--- src/rtl/led_pkg.sv ---
// Shared mode encoding and wr_data field layout for led_driver and led_channel.
package led_pkg;

    typedef enum logic [1:0] {
        LED_OFF   = 2'd0,
        LED_ON    = 2'd1,
        LED_BLINK = 2'd2,
        LED_PWM   = 2'd3
    } led_mode_e;

    localparam int unsigned MODE_W = 2;

    // The mode field sits directly above the duty field in wr_data.
    function automatic int unsigned mode_lsb(input int unsigned pwm_bits);
        return pwm_bits;
    endfunction

    function automatic int unsigned mode_msb(input int unsigned pwm_bits);
        return pwm_bits + MODE_W - 1;
    endfunction

endpackage

--- src/rtl/led_channel.sv ---
// One LED channel: mode/duty registers, lit decision and registered pin drive.
// Optional duty fading is enabled with the LED_DRIVER_FADE_EN macro.
module led_channel
    import led_pkg::*;
#(
    parameter int unsigned PWM_BITS   = 8,
    parameter bit          ACTIVE_LOW = 1'b0
) (
    input  logic                       clk,
    input  logic                       rst_n,
    input  logic                       wr_en,
    input  logic [PWM_BITS+MODE_W-1:0] wr_data,
    input  logic [PWM_BITS-1:0]        pwm_cnt,
    input  logic                       blink_phase,
`ifdef LED_DRIVER_FADE_EN
    input  logic                       fade_tick,
`endif
    output logic                       led
);

    localparam int unsigned ModeLsb = mode_lsb(PWM_BITS);
    localparam int unsigned ModeMsb = mode_msb(PWM_BITS);

    led_mode_e           mode_q;
    logic [PWM_BITS-1:0] duty_q;
    logic [PWM_BITS-1:0] cmp_duty;
    logic                lit;

    always_ff @(posedge clk or negedge rst_n) begin
        if (!rst_n) begin
            mode_q <= LED_OFF;
            duty_q <= '0;
        end else if (wr_en) begin
            mode_q <= led_mode_e'(wr_data[ModeMsb:ModeLsb]);
            duty_q <= wr_data[PWM_BITS-1:0];
        end
    end

`ifdef LED_DRIVER_FADE_EN
    logic [PWM_BITS-1:0] cur_duty_q;

    // Mode writes stay immediate; only the compare level walks toward the target.
    always_ff @(posedge clk or negedge rst_n) begin
        if (!rst_n) begin
            cur_duty_q <= '0;
        end else if (fade_tick) begin
            if (cur_duty_q < duty_q) begin
                cur_duty_q <= cur_duty_q + PWM_BITS'(1);
            end else if (cur_duty_q > duty_q) begin
                cur_duty_q <= cur_duty_q - PWM_BITS'(1);
            end
        end
    end

    assign cmp_duty = cur_duty_q;
`else
    assign cmp_duty = duty_q;
`endif

    always_comb begin
        lit = 1'b0;
        case (mode_q)
            LED_OFF:   lit = 1'b0;
            LED_ON:    lit = 1'b1;
            LED_BLINK: lit = blink_phase && (pwm_cnt < cmp_duty);
            LED_PWM:   lit = (pwm_cnt < cmp_duty);
            default:   lit = 1'b0;
        endcase
    end

    always_ff @(posedge clk or negedge rst_n) begin
        if (!rst_n) begin
            led <= ACTIVE_LOW;
        end else begin
            led <= lit ^ ACTIVE_LOW;
        end
    end

endmodule

--- src/rtl/led_driver.sv ---
// Multi-channel LED driver: shared PWM/blink timebase feeding N_LEDS led_channel instances.
// Define LED_DRIVER_FADE_EN to add per-channel duty fading paced by FADE_DIV.
module led_driver
    import led_pkg::*;
#(
    parameter int unsigned N_LEDS     = 5,
    parameter int unsigned PWM_BITS   = 8,
    parameter int unsigned BLINK_DIV  = 6000000,
    parameter bit          ACTIVE_LOW = 1'b0,
    parameter int unsigned FADE_DIV   = 4096,
    localparam int unsigned ADDR_W    = (N_LEDS > 1) ? $clog2(N_LEDS) : 1
) (
    input  logic                       clk,
    input  logic                       rst_n,
    input  logic                       wr_en,
    input  logic [ADDR_W-1:0]          wr_addr,
    input  logic [PWM_BITS+MODE_W-1:0] wr_data,
    output logic [N_LEDS-1:0]          led,
    output logic                       pwm_sync,
    output logic                       blink_phase
);

    localparam int unsigned BLINK_W = $clog2(BLINK_DIV);

    if (N_LEDS < 1 || N_LEDS > 32 || BLINK_DIV < 2 || FADE_DIV < 1) begin : g_bad_params
        $error("led_driver: N_LEDS must be 1..32, BLINK_DIV >= 2, FADE_DIV >= 1");
    end

    logic [PWM_BITS-1:0] pwm_cnt_q;
    logic [BLINK_W-1:0]  blink_cnt_q;
    logic                blink_wrap;

    assign blink_wrap = (blink_cnt_q == BLINK_W'(BLINK_DIV - 1));

    always_ff @(posedge clk or negedge rst_n) begin
        if (!rst_n) begin
            pwm_cnt_q <= '0;
            pwm_sync  <= 1'b0;
        end else begin
            pwm_cnt_q <= pwm_cnt_q + PWM_BITS'(1);
            // Registered alongside led so the pulse lines up with the first lit cycle.
            pwm_sync  <= (pwm_cnt_q == '0);
        end
    end

    always_ff @(posedge clk or negedge rst_n) begin
        if (!rst_n) begin
            blink_cnt_q <= '0;
            blink_phase <= 1'b0;
        end else if (blink_wrap) begin
            blink_cnt_q <= '0;
            blink_phase <= ~blink_phase;
        end else begin
            blink_cnt_q <= blink_cnt_q + BLINK_W'(1);
        end
    end

`ifdef LED_DRIVER_FADE_EN
    localparam int unsigned FADE_W = (FADE_DIV > 1) ? $clog2(FADE_DIV) : 1;

    logic [FADE_W-1:0] fade_cnt_q;
    logic              fade_tick;

    assign fade_tick = (fade_cnt_q == FADE_W'(FADE_DIV - 1));

    always_ff @(posedge clk or negedge rst_n) begin
        if (!rst_n) begin
            fade_cnt_q <= '0;
        end else if (fade_tick) begin
            fade_cnt_q <= '0;
        end else begin
            fade_cnt_q <= fade_cnt_q + FADE_W'(1);
        end
    end
`endif

    // Out-of-range addresses match no channel, so such writes fall away.
    for (genvar i = 0; i < int'(N_LEDS); i++) begin : g_ch
        logic ch_wr_en;

        assign ch_wr_en = wr_en && (wr_addr == ADDR_W'(i));

        led_channel #(
            .PWM_BITS   (PWM_BITS),
            .ACTIVE_LOW (ACTIVE_LOW)
        ) u_channel (
            .clk         (clk),
            .rst_n       (rst_n),
            .wr_en       (ch_wr_en),
            .wr_data     (wr_data),
            .pwm_cnt     (pwm_cnt_q),
            .blink_phase (blink_phase),
`ifdef LED_DRIVER_FADE_EN
            .fade_tick   (fade_tick),
`endif
            .led         (led[i])
        );
    end

endmodule

--- config.mk ---
export PLATFORM = ihp-sg13g2
export DESIGN_NAME = led_driver
export DESIGN_NICKNAME = d
export VERILOG_FILES = /design/src/rtl/led_pkg.sv /design/src/rtl/led_channel.sv /design/src/rtl/led_driver.sv
export SDC_FILE = /design/constraint.sdc
export NUM_CORES = 1
export LEC_CHECK = 0
export BUFFER_PORTS_ARGS = -buffer_cell sg13g2_buf_1
export CORE_MARGIN = 25
export CORE_UTILIZATION = 55
export CTS_CLUSTER_DIAMETER = 30
export DETAILED_ROUTE_END_ITERATION = 7
export GPL_TIMING_DRIVEN = 1
export PLACE_DENSITY = 0.87
export SETUP_SLACK_MARGIN = 0.4
export SLEW_MARGIN = 15
export SYNTH_ARGS = -nofsm -noshare
export SYNTH_HDL_FRONTEND = slang
export SYNTH_SLANG_ARGS = --single-unit
--- constraint.sdc ---
create_clock -name clk -period 1.45 [get_ports clk]
set_input_delay 0.0725 -clock clk [delete_from_list [all_inputs] [get_ports clk]]
set_output_delay 0.0725 -clock clk [all_outputs]
set_load 0.02 [all_outputs]
==> metrics.csv, run 1 <==
stage,metric,value,unit
route,wire length the detailed router placed on Metal2,7.56,mm
outcome,run status,finished with violations,
grt,wire length of the first global-routing pass,21.3,mm
sta,final worst clock skew,0.00617,ns
critical_path,top fanout value on the critical path,2,
layout,Final Cell Area,9010,um^2
critical_path,number of cells on the worst reg-to-reg path,11,
critical_path,source of the worst register-to-register timing path,blink_cnt_q[1],
critical_path,startpoint type of the worst setup path,flop,
route,post-detailed-route via-to-cell ratio,6.57,
worst_hold_path,path type of the worst min-delay path,in2reg,
layout,fraction of final layout cells with drive strength greater than 1,15.3,%
layout,Filler Cell Count,553,
clock_network,clock network latency to the later pin of the worst-skew pair,0.34,ns
place,final RePlAce weighted congestion,0.488,
synthesis,Mapped Cells,401,
synthesis,"Cell Area, Synth",7630,um^2
route,Metal4 wire length,961,um
floorplanning,Core Box Area,13300,um^2
sta,setup repair after global routing missed its margin,yes,
layout,most frequent standard cell in the layout excluding fill and tap cells,sg13g2_dfrbpq_1,
sta,Worst-Margin Slew,0.476,ns
layout,final core utilization,67.8,%
outcome,violated checks,fanout limit,
synthesis,share of synthesized area occupied by flip-flops and latches,56.5,%
route,remaining number of nets flagged by the antenna check after routing,0,
critical_path,register-to-register setup slack,0.20,ns
clock_network,buffer depth of the longest clock path,2,
layout,area growth from synthesis to layout,18.0,%
sta,max-fanout violation count,1,
critical_path,type of element capturing the critical path,flop,
floorplanning,die footprint,28200,um^2
power_and_ir_drop,static power due to leakage,340,nW
route,number of vias after detailed routing,3359,
grt,antenna violations before repair,0,
grt,maximum number of pins on one net before global-route repair,17,
synthesis,ranking of synthesized cells by area,"sg13g2_dfrbpq_1, sg13g2_mux2_1, sg13g2_xnor2_1, sg13g2_nand2_1, sg13g2_o21ai_1",
grt,vias in the first global route,3261,
layout,highest-count cells in the layout ignoring fill and taps,"sg13g2_dfrbpq_1, sg13g2_buf_1, sg13g2_mux2_1",
worst_hold_path,Hold Path End,g_ch[2].u_channel.cmp_duty[7],
place,hpwl dp,9.59,mm
floorplanning,die width,168,um
critical_path,Critical Path RT,1.67,ns
worst_hold_path,startpoint of the most critical hold path,wr_data[7],
synthesis,cell type with the largest total area after synthesis,sg13g2_dfrbpq_1,
clock_network,clock sinks,88,
critical_path,R2R Path End,blink_cnt_q[5],
clock_network,number of clock buffers inserted by TritonCTS,17,
synthesis,synthesized area divided by synthesized cell count,19.0,um^2
route,WL final,14.0,mm
critical_path,worst setup path class,reg2reg,
sta,Tcrit/Tclk final,86.4,%
grt,GRT Residual Overflow,0,
route,Detail Route Metal3 WL,5.45,mm
power_and_ir_drop,power density over the cells,649,nW/um^2
floorplanning,number of tap cells added at floorplan,0,
grt,GRT Overall Usage,6.58,%
sta,Final Max Tran Viols,0,
sta,Final min period,1.25,ns
floorplanning,I/O pin count,23,
floorplanning,number of placement rows,30,
synthesis,number of storage elements in the synthesis netlist,88,
synthesis,post-synth cell types,32,
sta,count of final setup violators,0,
sta,Max-slew headroom,81.0,%
clock_network,H-tree level count,4,
layout,antenna cells,0,
place,IO Port Bufs,22,
synthesis,top flip-flop cell by instance count after synthesis,sg13g2_dfrbpq_1,
layout,net count of the finished layout,521,
floorplanning,die boundary height,168,um
sta,fmax,798,MHz
synthesis,Synth top area share,56.5,%
route,average wire per cell in the routed design,27.3,um
route,number of remaining DRC errors,0,
flow_run,count of max-cap constraint violations,0,
sta,Setup TNS Final,0,ns
route,initial DRC count,256,
synthesis,Post-Synthesis Net Count,417,
floorplanning,starting utilization of the core area,57.4,%
clock_network,TritonCTS clock tree,done,
route,number of iterations in the first detailed-routing pass,4,
critical_path,endpoint arrival time on the critical path,1.47,ns
clock_network,clock tree root buffer cell,sg13g2_buf_4,
power_and_ir_drop,VDD IR max,0.00566,V
place,placed inst area,7890,um^2
sta,final number of hold-violating endpoints,0,
worst_hold_path,hold path cells,2,
clock_network,"Clk pin slew, worst setup/hold paths",0.03,ns
synthesis,number of synthesis warnings,1,
==> how the worst max path moves through the flow <==
stage | slack, ns | end | start
3_5_place_dp | 0.16 | blink_cnt_q[17] | blink_cnt_q[2]
2_1_floorplan | 0.32 | blink_cnt_q[16] | blink_cnt_q[2]
3_3_place_gp | 0.25 | blink_cnt_q[16] | blink_cnt_q[2]
6_report | 0.20 | blink_cnt_q[5] | blink_cnt_q[1]
4_1_cts | 0.25 | blink_cnt_q[17] | blink_cnt_q[3]
5_1_grt | 0.13 | blink_cnt_q[22] | blink_cnt_q[1]
==> registers in the layout, summed over array words and instances (netlist names) <==
register / cells
blink_cnt_q: 23
blink_phase: 1
g_ch.u_channel.cmp_duty: 40
g_ch.u_channel.led: 5
g_ch.u_channel.mode_q: 10
pwm_cnt_q: 8
pwm_sync: 1
==> final cells by class <==
cell class,instances,area [um^2],share of cell area [%]
clock buffers,17,392,4.35
clock inverters,8,43.5,0.483
inverters,27,161,1.79
multi-input cells,270,3130,34.8
flip-flops and latches,88,4340,48.1
repair buffers,101,942,10.5
==> critical path, stage by stage (launching register included) <==
cell	delay [ns]
sg13g2_dfrbpq_2	0.19
sg13g2_and4_2	0.20
sg13g2_buf_2	0.09
sg13g2_buf_1	0.06
sg13g2_buf_1	0.06
sg13g2_buf_2	0.07
sg13g2_buf_2	0.07
sg13g2_buf_2	0.07
sg13g2_buf_1	0.08
sg13g2_buf_2	0.10
sg13g2_nand2_2	0.06
sg13g2_xnor2_1	0.09
==> Yosys cell counts, types with 4 or more instances <==
library cell	number
sg13g2_a21oi_1	13
sg13g2_nand4_1	4
sg13g2_a21o_1	4
sg13g2_mux2_1	41
sg13g2_xnor2_1	16
sg13g2_nand2_1	30
sg13g2_inv_1	26
sg13g2_a221oi_1	7
sg13g2_a22oi_1	14
sg13g2_nor2_1	21
sg13g2_nor2_2	4
sg13g2_nor3_1	12
sg13g2_nand2b_1	22
sg13g2_and3_1	5
sg13g2_nor2b_1	13
sg13g2_dfrbpq_1	88
sg13g2_and2_1	5
sg13g2_nor4_1	6
sg13g2_o21ai_1	23
sg13g2_buf_1	13
sg13g2_xor2_1	11
sg13g2_nand3_1	10
==> per-stage QoR <==
step / power, mW / setup slack, ns / hold slack (ns) / std cells
2_1_floorplan: 4.19 / 0.316 / 0.168 / 401
3_3_place_gp: 4.35 / 0.245 / 0.260 / 436
3_5_place_dp: 4.39 / 0.163 / 0.261 / 436
4_1_cts: 5.85 / 0.252 / 0.00966 / 491
5_1_grt: 6.05 / 0.134 / 0.00333 / 511
6_report: 5.85 / 0.197 / 0.0143 / 511
==> where the power goes <==
part | switching, mW | internal (mW) | total (mW)
combinational | 0.254 | 0.297 | 0.551
clock | 0.609 | 0.849 | 1.46
sequential | 0.160 | 3.68 | 3.84
total | 1.02 | 4.83 | 5.85
==> logic make-up (layout without fill, tap and decap cells) <==
group / count (synthesis) / count (layout) / synth area share (%)
compound gates: 61 / 61 / 8.27
xor+xnor: 27 / 27 / 5.14
buf+inv: 43 / 153 / 3.69
flops: 88 / 88 / 56.5
mux: 42 / 42 / 10.0
simple gates: 140 / 140 / 16.4
==> per-layer routing <==
| layer | GRT usage [%] | vias up | share of wire, % |
|---|---|---|---|
| Metal5 | 0 | - | 0 |
| Metal4 | 0.0633 | 0 | 6.9 |
| Metal3 | 9.11 | 153 | 39 |
| Metal2 | 18.2 | 1537 | 54 |
| Metal1 | - | 1669 | - |
==> repair_timing <==
item / 4_1_cts / 5_1_grt
endpoints found under the hold margin: 35 / 0
setup buffers: 22 / 20
pin swaps: 14 / 22
hold buffers: 8 / 0
setup endpoints to repair: 23 / 26
gates resized for setup: 22 / 28
Note: power is estimated with default switching activity, not from simulation.
==> inputs of run 2 (changes only) <==
HOLD_SLACK_MARGIN = 0.12   (was unset)
==> run 2 against run 1 <==
- the run still ends with fanout limit unresolved
- combinational power up 2%
- critical endpoint unchanged
- via count up 0.95%
- routed wire length up 0.66%
==> metrics.csv, run 2 (synthesis results as in run 1) <==
stage,metric,value,unit
critical_path,type of element capturing the critical path,flop,
clock_network,TritonCTS clock tree,done,
critical_path,top fanout value on the critical path,2,
floorplanning,Core Box Area,13300,um^2
sta,final worst clock skew,0.00470,ns
clock_network,clock tree root buffer cell,sg13g2_buf_4,
clock_network,buffer depth of the longest clock path,2,
place,hpwl dp,9.59,mm
clock_network,"Clk pin slew, worst setup/hold paths",0.03,ns
grt,GRT Overall Usage,6.61,%
clock_network,clock sinks,88,
layout,net count of the finished layout,525,
critical_path,worst setup path class,reg2reg,
layout,most frequent standard cell in the layout excluding fill and tap cells,sg13g2_dfrbpq_1,
place,placed inst area,7890,um^2
outcome,run status,finished with violations,
power_and_ir_drop,power density over the cells,646,nW/um^2
floorplanning,die footprint,28200,um^2
route,average wire per cell in the routed design,27.3,um
sta,fmax,789,MHz
clock_network,clock network latency to the later pin of the worst-skew pair,0.34,ns
sta,Max-slew headroom,81.2,%
sta,setup repair after global routing missed its margin,yes,
sta,max-fanout violation count,1,
route,number of vias after detailed routing,3391,
critical_path,master of the slowest instance on the critical path,sg13g2_and4_2,
layout,antenna cells,0,
layout,highest-count cells in the layout ignoring fill and taps,"sg13g2_dfrbpq_1, sg13g2_buf_1, sg13g2_mux2_1",
grt,antenna violations before repair,0,
layout,"flip-flop count of the largest register, all copies and words added",40,
clock_network,H-tree level count,4,
route,number of iterations in the first detailed-routing pass,4,
route,remaining number of nets flagged by the antenna check after routing,0,
critical_path,startpoint type of the worst setup path,flop,
layout,Final Cell Area,9070,um^2
floorplanning,number of placement rows,30,
flow_run,count of max-cap constraint violations,0,
route,post-detailed-route via-to-cell ratio,6.58,
layout,"count of placed standard cells in the final layout, fillers left out",515,
critical_path,Critical Path Max Stage Delay,0.20,ns
layout,fraction of final layout cells with drive strength greater than 1,15.1,%
grt,wire length of the first global-routing pass,21.4,mm
sta,count of final setup violators,0,
power_and_ir_drop,VDD IR max,0.00566,V
sta,Final Max Tran Viols,0,
floorplanning,starting utilization of the core area,57.4,%
route,number of remaining DRC errors,0,
worst_hold_path,path type of the worst min-delay path,in2reg,
critical_path,endpoint arrival time on the critical path,1.49,ns
clock_network,number of clock buffers inserted by TritonCTS,17,
floorplanning,die width,168,um
floorplanning,number of tap cells added at floorplan,0,
sta,Final min period,1.27,ns
sta,Setup TNS Final,0,ns
outcome,violated checks,fanout limit,
place,Post-Place Cells,436,
power_and_ir_drop,static power due to leakage,337,nW
grt,maximum number of pins on one net before global-route repair,17,
route,initial DRC count,272,
place,IO Port Bufs,22,
route,WL final,14.1,mm
grt,vias in the first global route,3278,
critical_path,"Top cell by count, worst path",sg13g2_buf_2,
floorplanning,I/O pin count,23,
place,final RePlAce weighted congestion,0.488,
floorplanning,die boundary height,168,um
critical_path,ordered cell list for the critical path,and4_2 > buf_2 > buf_1 > buf_1 > buf_2 > buf_2 > buf_2 > buf_1 > buf_2 > nand2_2 > xnor2_1,
sta,final number of hold-violating endpoints,0,
critical_path,Critical Path RT,1.67,ns
sta,Worst-Margin Slew,0.471,ns
sta,Tcrit/Tclk final,87.5,%
layout,area growth from synthesis to layout,18.9,%
grt,GRT Residual Overflow,0,
## run 2: what timing repair did
action	in CTS	in global routing
hold buffers	12	0
setup buffers	22	20
endpoints found under the setup margin	23	26
gates resized for setup	22	28
pin swaps	14	22
endpoints found under the hold margin	52	0
## run 2: layer usage
metal   wire [um]  global-route usage [%]  vias to the layer above  part of all wire (%)
Metal1          -                       -                     1676                     -
Metal2       7820                    18.3                     1553                    56
Metal3       5430                    9.15                      158                    39
Metal4        788                  0.0633                        4                   5.6
Metal5         27                       0                        -                  0.19
## run 2: worst max-delay path: cells and delay by family, from the launching register on
family	cells	cell delay, ns
AND/OR/NAND/NOR	2	0.26
flip-flops	1	0.19
buffers and inverters	8	0.61
XOR/XNOR	1	0.09
## run 2: final timing paths
check                           startpoint                             to  slack (ns)  cells past startpoint
max in group asynchronous            rst_n  g_ch[4].u_channel.cmp_duty[2]        0.57                      4
min                             wr_addr[0]    g_ch[2].u_channel.mode_q[1]        0.14                      5
min reg2reg                blink_cnt_q[21]                blink_cnt_q[21]        0.29                      1
min in group asynchronous            rst_n  g_ch[4].u_channel.cmp_duty[6]        0.42                      2
max reg2reg                 blink_cnt_q[1]                 blink_cnt_q[5]        0.18                     11
max                         blink_cnt_q[1]                 blink_cnt_q[5]        0.18                     11
## run 2: final cells by class
type	instances	area, um^2
flip-flops and latches	88	4340
fillers	547	4210
multi-input cells	270	3130
repair buffers	105	1010
clock buffers	17	392
inverters	27	161
clock inverters	8	43.5
## run 2: metrics by stage
step           setup slack, ns  utilization (%)  hold WS [ns]  power (mW)
2_1_floorplan            0.316                -         0.168        4.19
3_3_place_gp             0.245             59.4         0.260        4.35
3_5_place_dp             0.163             59.4         0.261        4.39
4_1_cts                  0.252             66.3         0.125        5.86
5_1_grt                  0.134             68.3         0.141        6.06
6_report                 0.182             68.3         0.139        5.86
## run 2: power by group
part	switching (mW)	internal, mW
logic	0.257	0.303
clock network	0.608	0.848
registers	0.160	3.68
==> inputs of run 3 (changes only) <==
CORE_MARGIN = unset   (was 25)
PLACE_DENSITY = 0.88   (was 0.87)
==> run 3 against run 2 <==
- the run still ends with fanout limit unresolved
- clock-buffer cell count grew 7
- highest routed layer unchanged
- cell count rose by 4.1%
- setup slack got worse by 0.013 ns
- total power is 1.8% higher
- non-clock buffer count increased by 14
- critical path type unchanged
==> metrics.csv, run 3 (synthesis results as in run 1) <==
stage,metric,value,unit
outcome,run status,finished with violations,
outcome,violated checks,fanout limit,
grt,antenna violations before repair,0,
clock_network,buffer depth of the longest clock path,2,
sta,Worst-Margin Slew,0.355,ns
clock_network,"Clk pin slew, worst setup/hold paths",0.04,ns
floorplanning,number of placement rows,30,
route,remaining number of nets flagged by the antenna check after routing,0,
floorplanning,die boundary height,153,um
sta,setup repair after global routing missed its margin,yes,
worst_hold_path,hold path cells,6,
sta,Setup TNS Final,0,ns
route,number of remaining DRC errors,0,
floorplanning,Core Box Area,13300,um^2
floorplanning,die width,153,um
layout,net count of the finished layout,539,
layout,"count of placed standard cells in the final layout, fillers left out",536,
worst_hold_path,startpoint of the most critical hold path,wr_addr[2],
critical_path,Critical Path RT,1.67,ns
grt,wire length of the first global-routing pass,21.2,mm
critical_path,Critical Path Max Stage Delay,0.20,ns
place,Post-Place Cells,438,
floorplanning,number of tap cells added at floorplan,0,
critical_path,number of cells on the worst reg-to-reg path,7,
layout,area growth from synthesis to layout,21.4,%
sta,count of final setup violators,0,
critical_path,register-to-register setup slack,0.17,ns
clock_network,H-tree level count,4,
critical_path,R2R Path End,blink_cnt_q[19],
clock_network,clock sinks,88,
sta,Final min period,1.28,ns
grt,vias in the first global route,3323,
clock_network,clock network latency to the later pin of the worst-skew pair,0.34,ns
route,number of vias after detailed routing,3453,
layout,most frequent standard cell in the layout excluding fill and tap cells,sg13g2_buf_1,
critical_path,source of the worst register-to-register timing path,blink_cnt_q[3],
clock_network,clock tree root buffer cell,sg13g2_buf_4,
route,post-detailed-route via-to-cell ratio,6.44,
route,WL final,14.3,mm
grt,GRT Overall Usage,7.98,%
layout,final core utilization,69.8,%
flow_run,count of max-cap constraint violations,0,
critical_path,Critical path origin,blink_cnt_q[3],
critical_path,top fanout value on the critical path,4,
route,number of iterations in the first detailed-routing pass,5,
floorplanning,starting utilization of the core area,57.4,%
critical_path,type of element capturing the critical path,flop,
critical_path,"CP delay by family, top",simple AND/OR/NAND/NOR gates,
layout,fraction of final layout cells with drive strength greater than 1,14.4,%
power_and_ir_drop,static power due to leakage,324,nW
layout,"flip-flop count of the largest register, all copies and words added",40,
floorplanning,I/O pin count,23,
critical_path,"Top cell by count, worst path",sg13g2_nor2_2,
critical_path,startpoint type of the worst setup path,flop,
sta,Final Max Tran Viols,0,
route,initial DRC count,240,
critical_path,CP bufs+invs,1,
critical_path,master of the slowest instance on the critical path,sg13g2_and4_2,
place,hpwl dp,9.35,mm
layout,highest-count cells in the layout ignoring fill and taps,"sg13g2_buf_1, sg13g2_dfrbpq_1, sg13g2_mux2_1",
place,IO Port Bufs,22,
sta,max-fanout violation count,1,
sta,final worst clock skew,0.00393,ns
floorplanning,die footprint,23300,um^2
sta,fmax,780,MHz
clock_network,TritonCTS clock tree,done,
worst_hold_path,Hold Path End,g_ch[4].u_channel.mode_q[1],
sta,final number of hold-violating endpoints,0,
grt,maximum number of pins on one net before global-route repair,17,
layout,antenna cells,0,
power_and_ir_drop,power density over the cells,643,nW/um^2
route,average wire per cell in the routed design,26.7,um
sta,Max-slew headroom,85.8,%
clock_network,number of clock buffers inserted by TritonCTS,17,
critical_path,ordered cell list for the critical path,and4_2 > nand4_1 > nor2_2 > buf_2 > nand3_1 > xor2_1 > nor2_2,
grt,GRT Residual Overflow,0,
worst_hold_path,path type of the worst min-delay path,in2reg,
power_and_ir_drop,VDD IR max,0.0134,V
place,final RePlAce weighted congestion,0.490,
sta,Tcrit/Tclk final,88.4,%
critical_path,endpoint arrival time on the critical path,1.50,ns
critical_path,worst setup path class,reg2reg,
run 3: where the power goes:
part | internal, mW | switching [mW] | total [mW]
registers | 3.68 | 0.165 | 3.84
clock network | 0.903 | 0.630 | 1.53
logic | 0.316 | 0.268 | 0.584
total | 4.90 | 1.06 | 5.96
run 3: layer usage:
layer	routed length (um)	track usage, %
Metal5	45	0
Metal4	1050	0.254
Metal3	5400	11.3
Metal2	7850	21.7
run 3: through the flow:
step                      power [mW]  setup slack [ns]  hold WS (ns)  instance area, um^2
after global placement          4.35             0.249         0.259                 7900
after global routing            6.16             0.106         0.138                 9260
after detailed placement        4.39             0.172         0.263                 7900
after floorplan                 4.19             0.316         0.168                 7650
final                           5.96             0.169         0.148                 9260
after CTS                       5.95             0.283         0.125                 8920
run 3: area by class of cell:
| type | instances | area, um^2 |
|---|---|---|
| sequential | 88 | 4340 |
| clock inverter | 8 | 43.5 |
| inverter | 27 | 161 |
| multi-input combinational | 270 | 3140 |
| fill | 557 | 4020 |
| timing repair buffer | 119 | 1130 |
| clock buffer | 24 | 443 |
run 3: worst max path at each step:
stage,endpoint,slack (ns),cells after the start
after floorplan,blink_cnt_q[16],0.32,7
after global placement,blink_cnt_q[16],0.25,6
after detailed placement,blink_cnt_q[16],0.17,6
after CTS,blink_cnt_q[16],0.28,7
after global routing,blink_cnt_q[19],0.11,7
final,blink_cnt_q[19],0.17,7
run 3: worst register-to-register path, stage by stage (launching register included):
cell	delay (ns)
sg13g2_dfrbpq_1	0.18
sg13g2_and4_2	0.20
sg13g2_nand4_1	0.16
sg13g2_nor2_2	0.11
sg13g2_buf_2	0.13
sg13g2_nand3_1	0.17
sg13g2_xor2_1	0.15
sg13g2_nor2_2	0.06
run 3: what timing repair did:
| item | 4_1_cts | 5_1_grt |
|---|---|---|
| setup endpoints to repair | 21 | 32 |
| hold endpoints to repair | 51 | 3 |
| hold buffers | 17 | 1 |
| resized for setup | 23 | 26 |
| gates cloned | 0 | 0 |
| setup buffers | 21 | 27 |
| pin swaps | 23 | 28 |
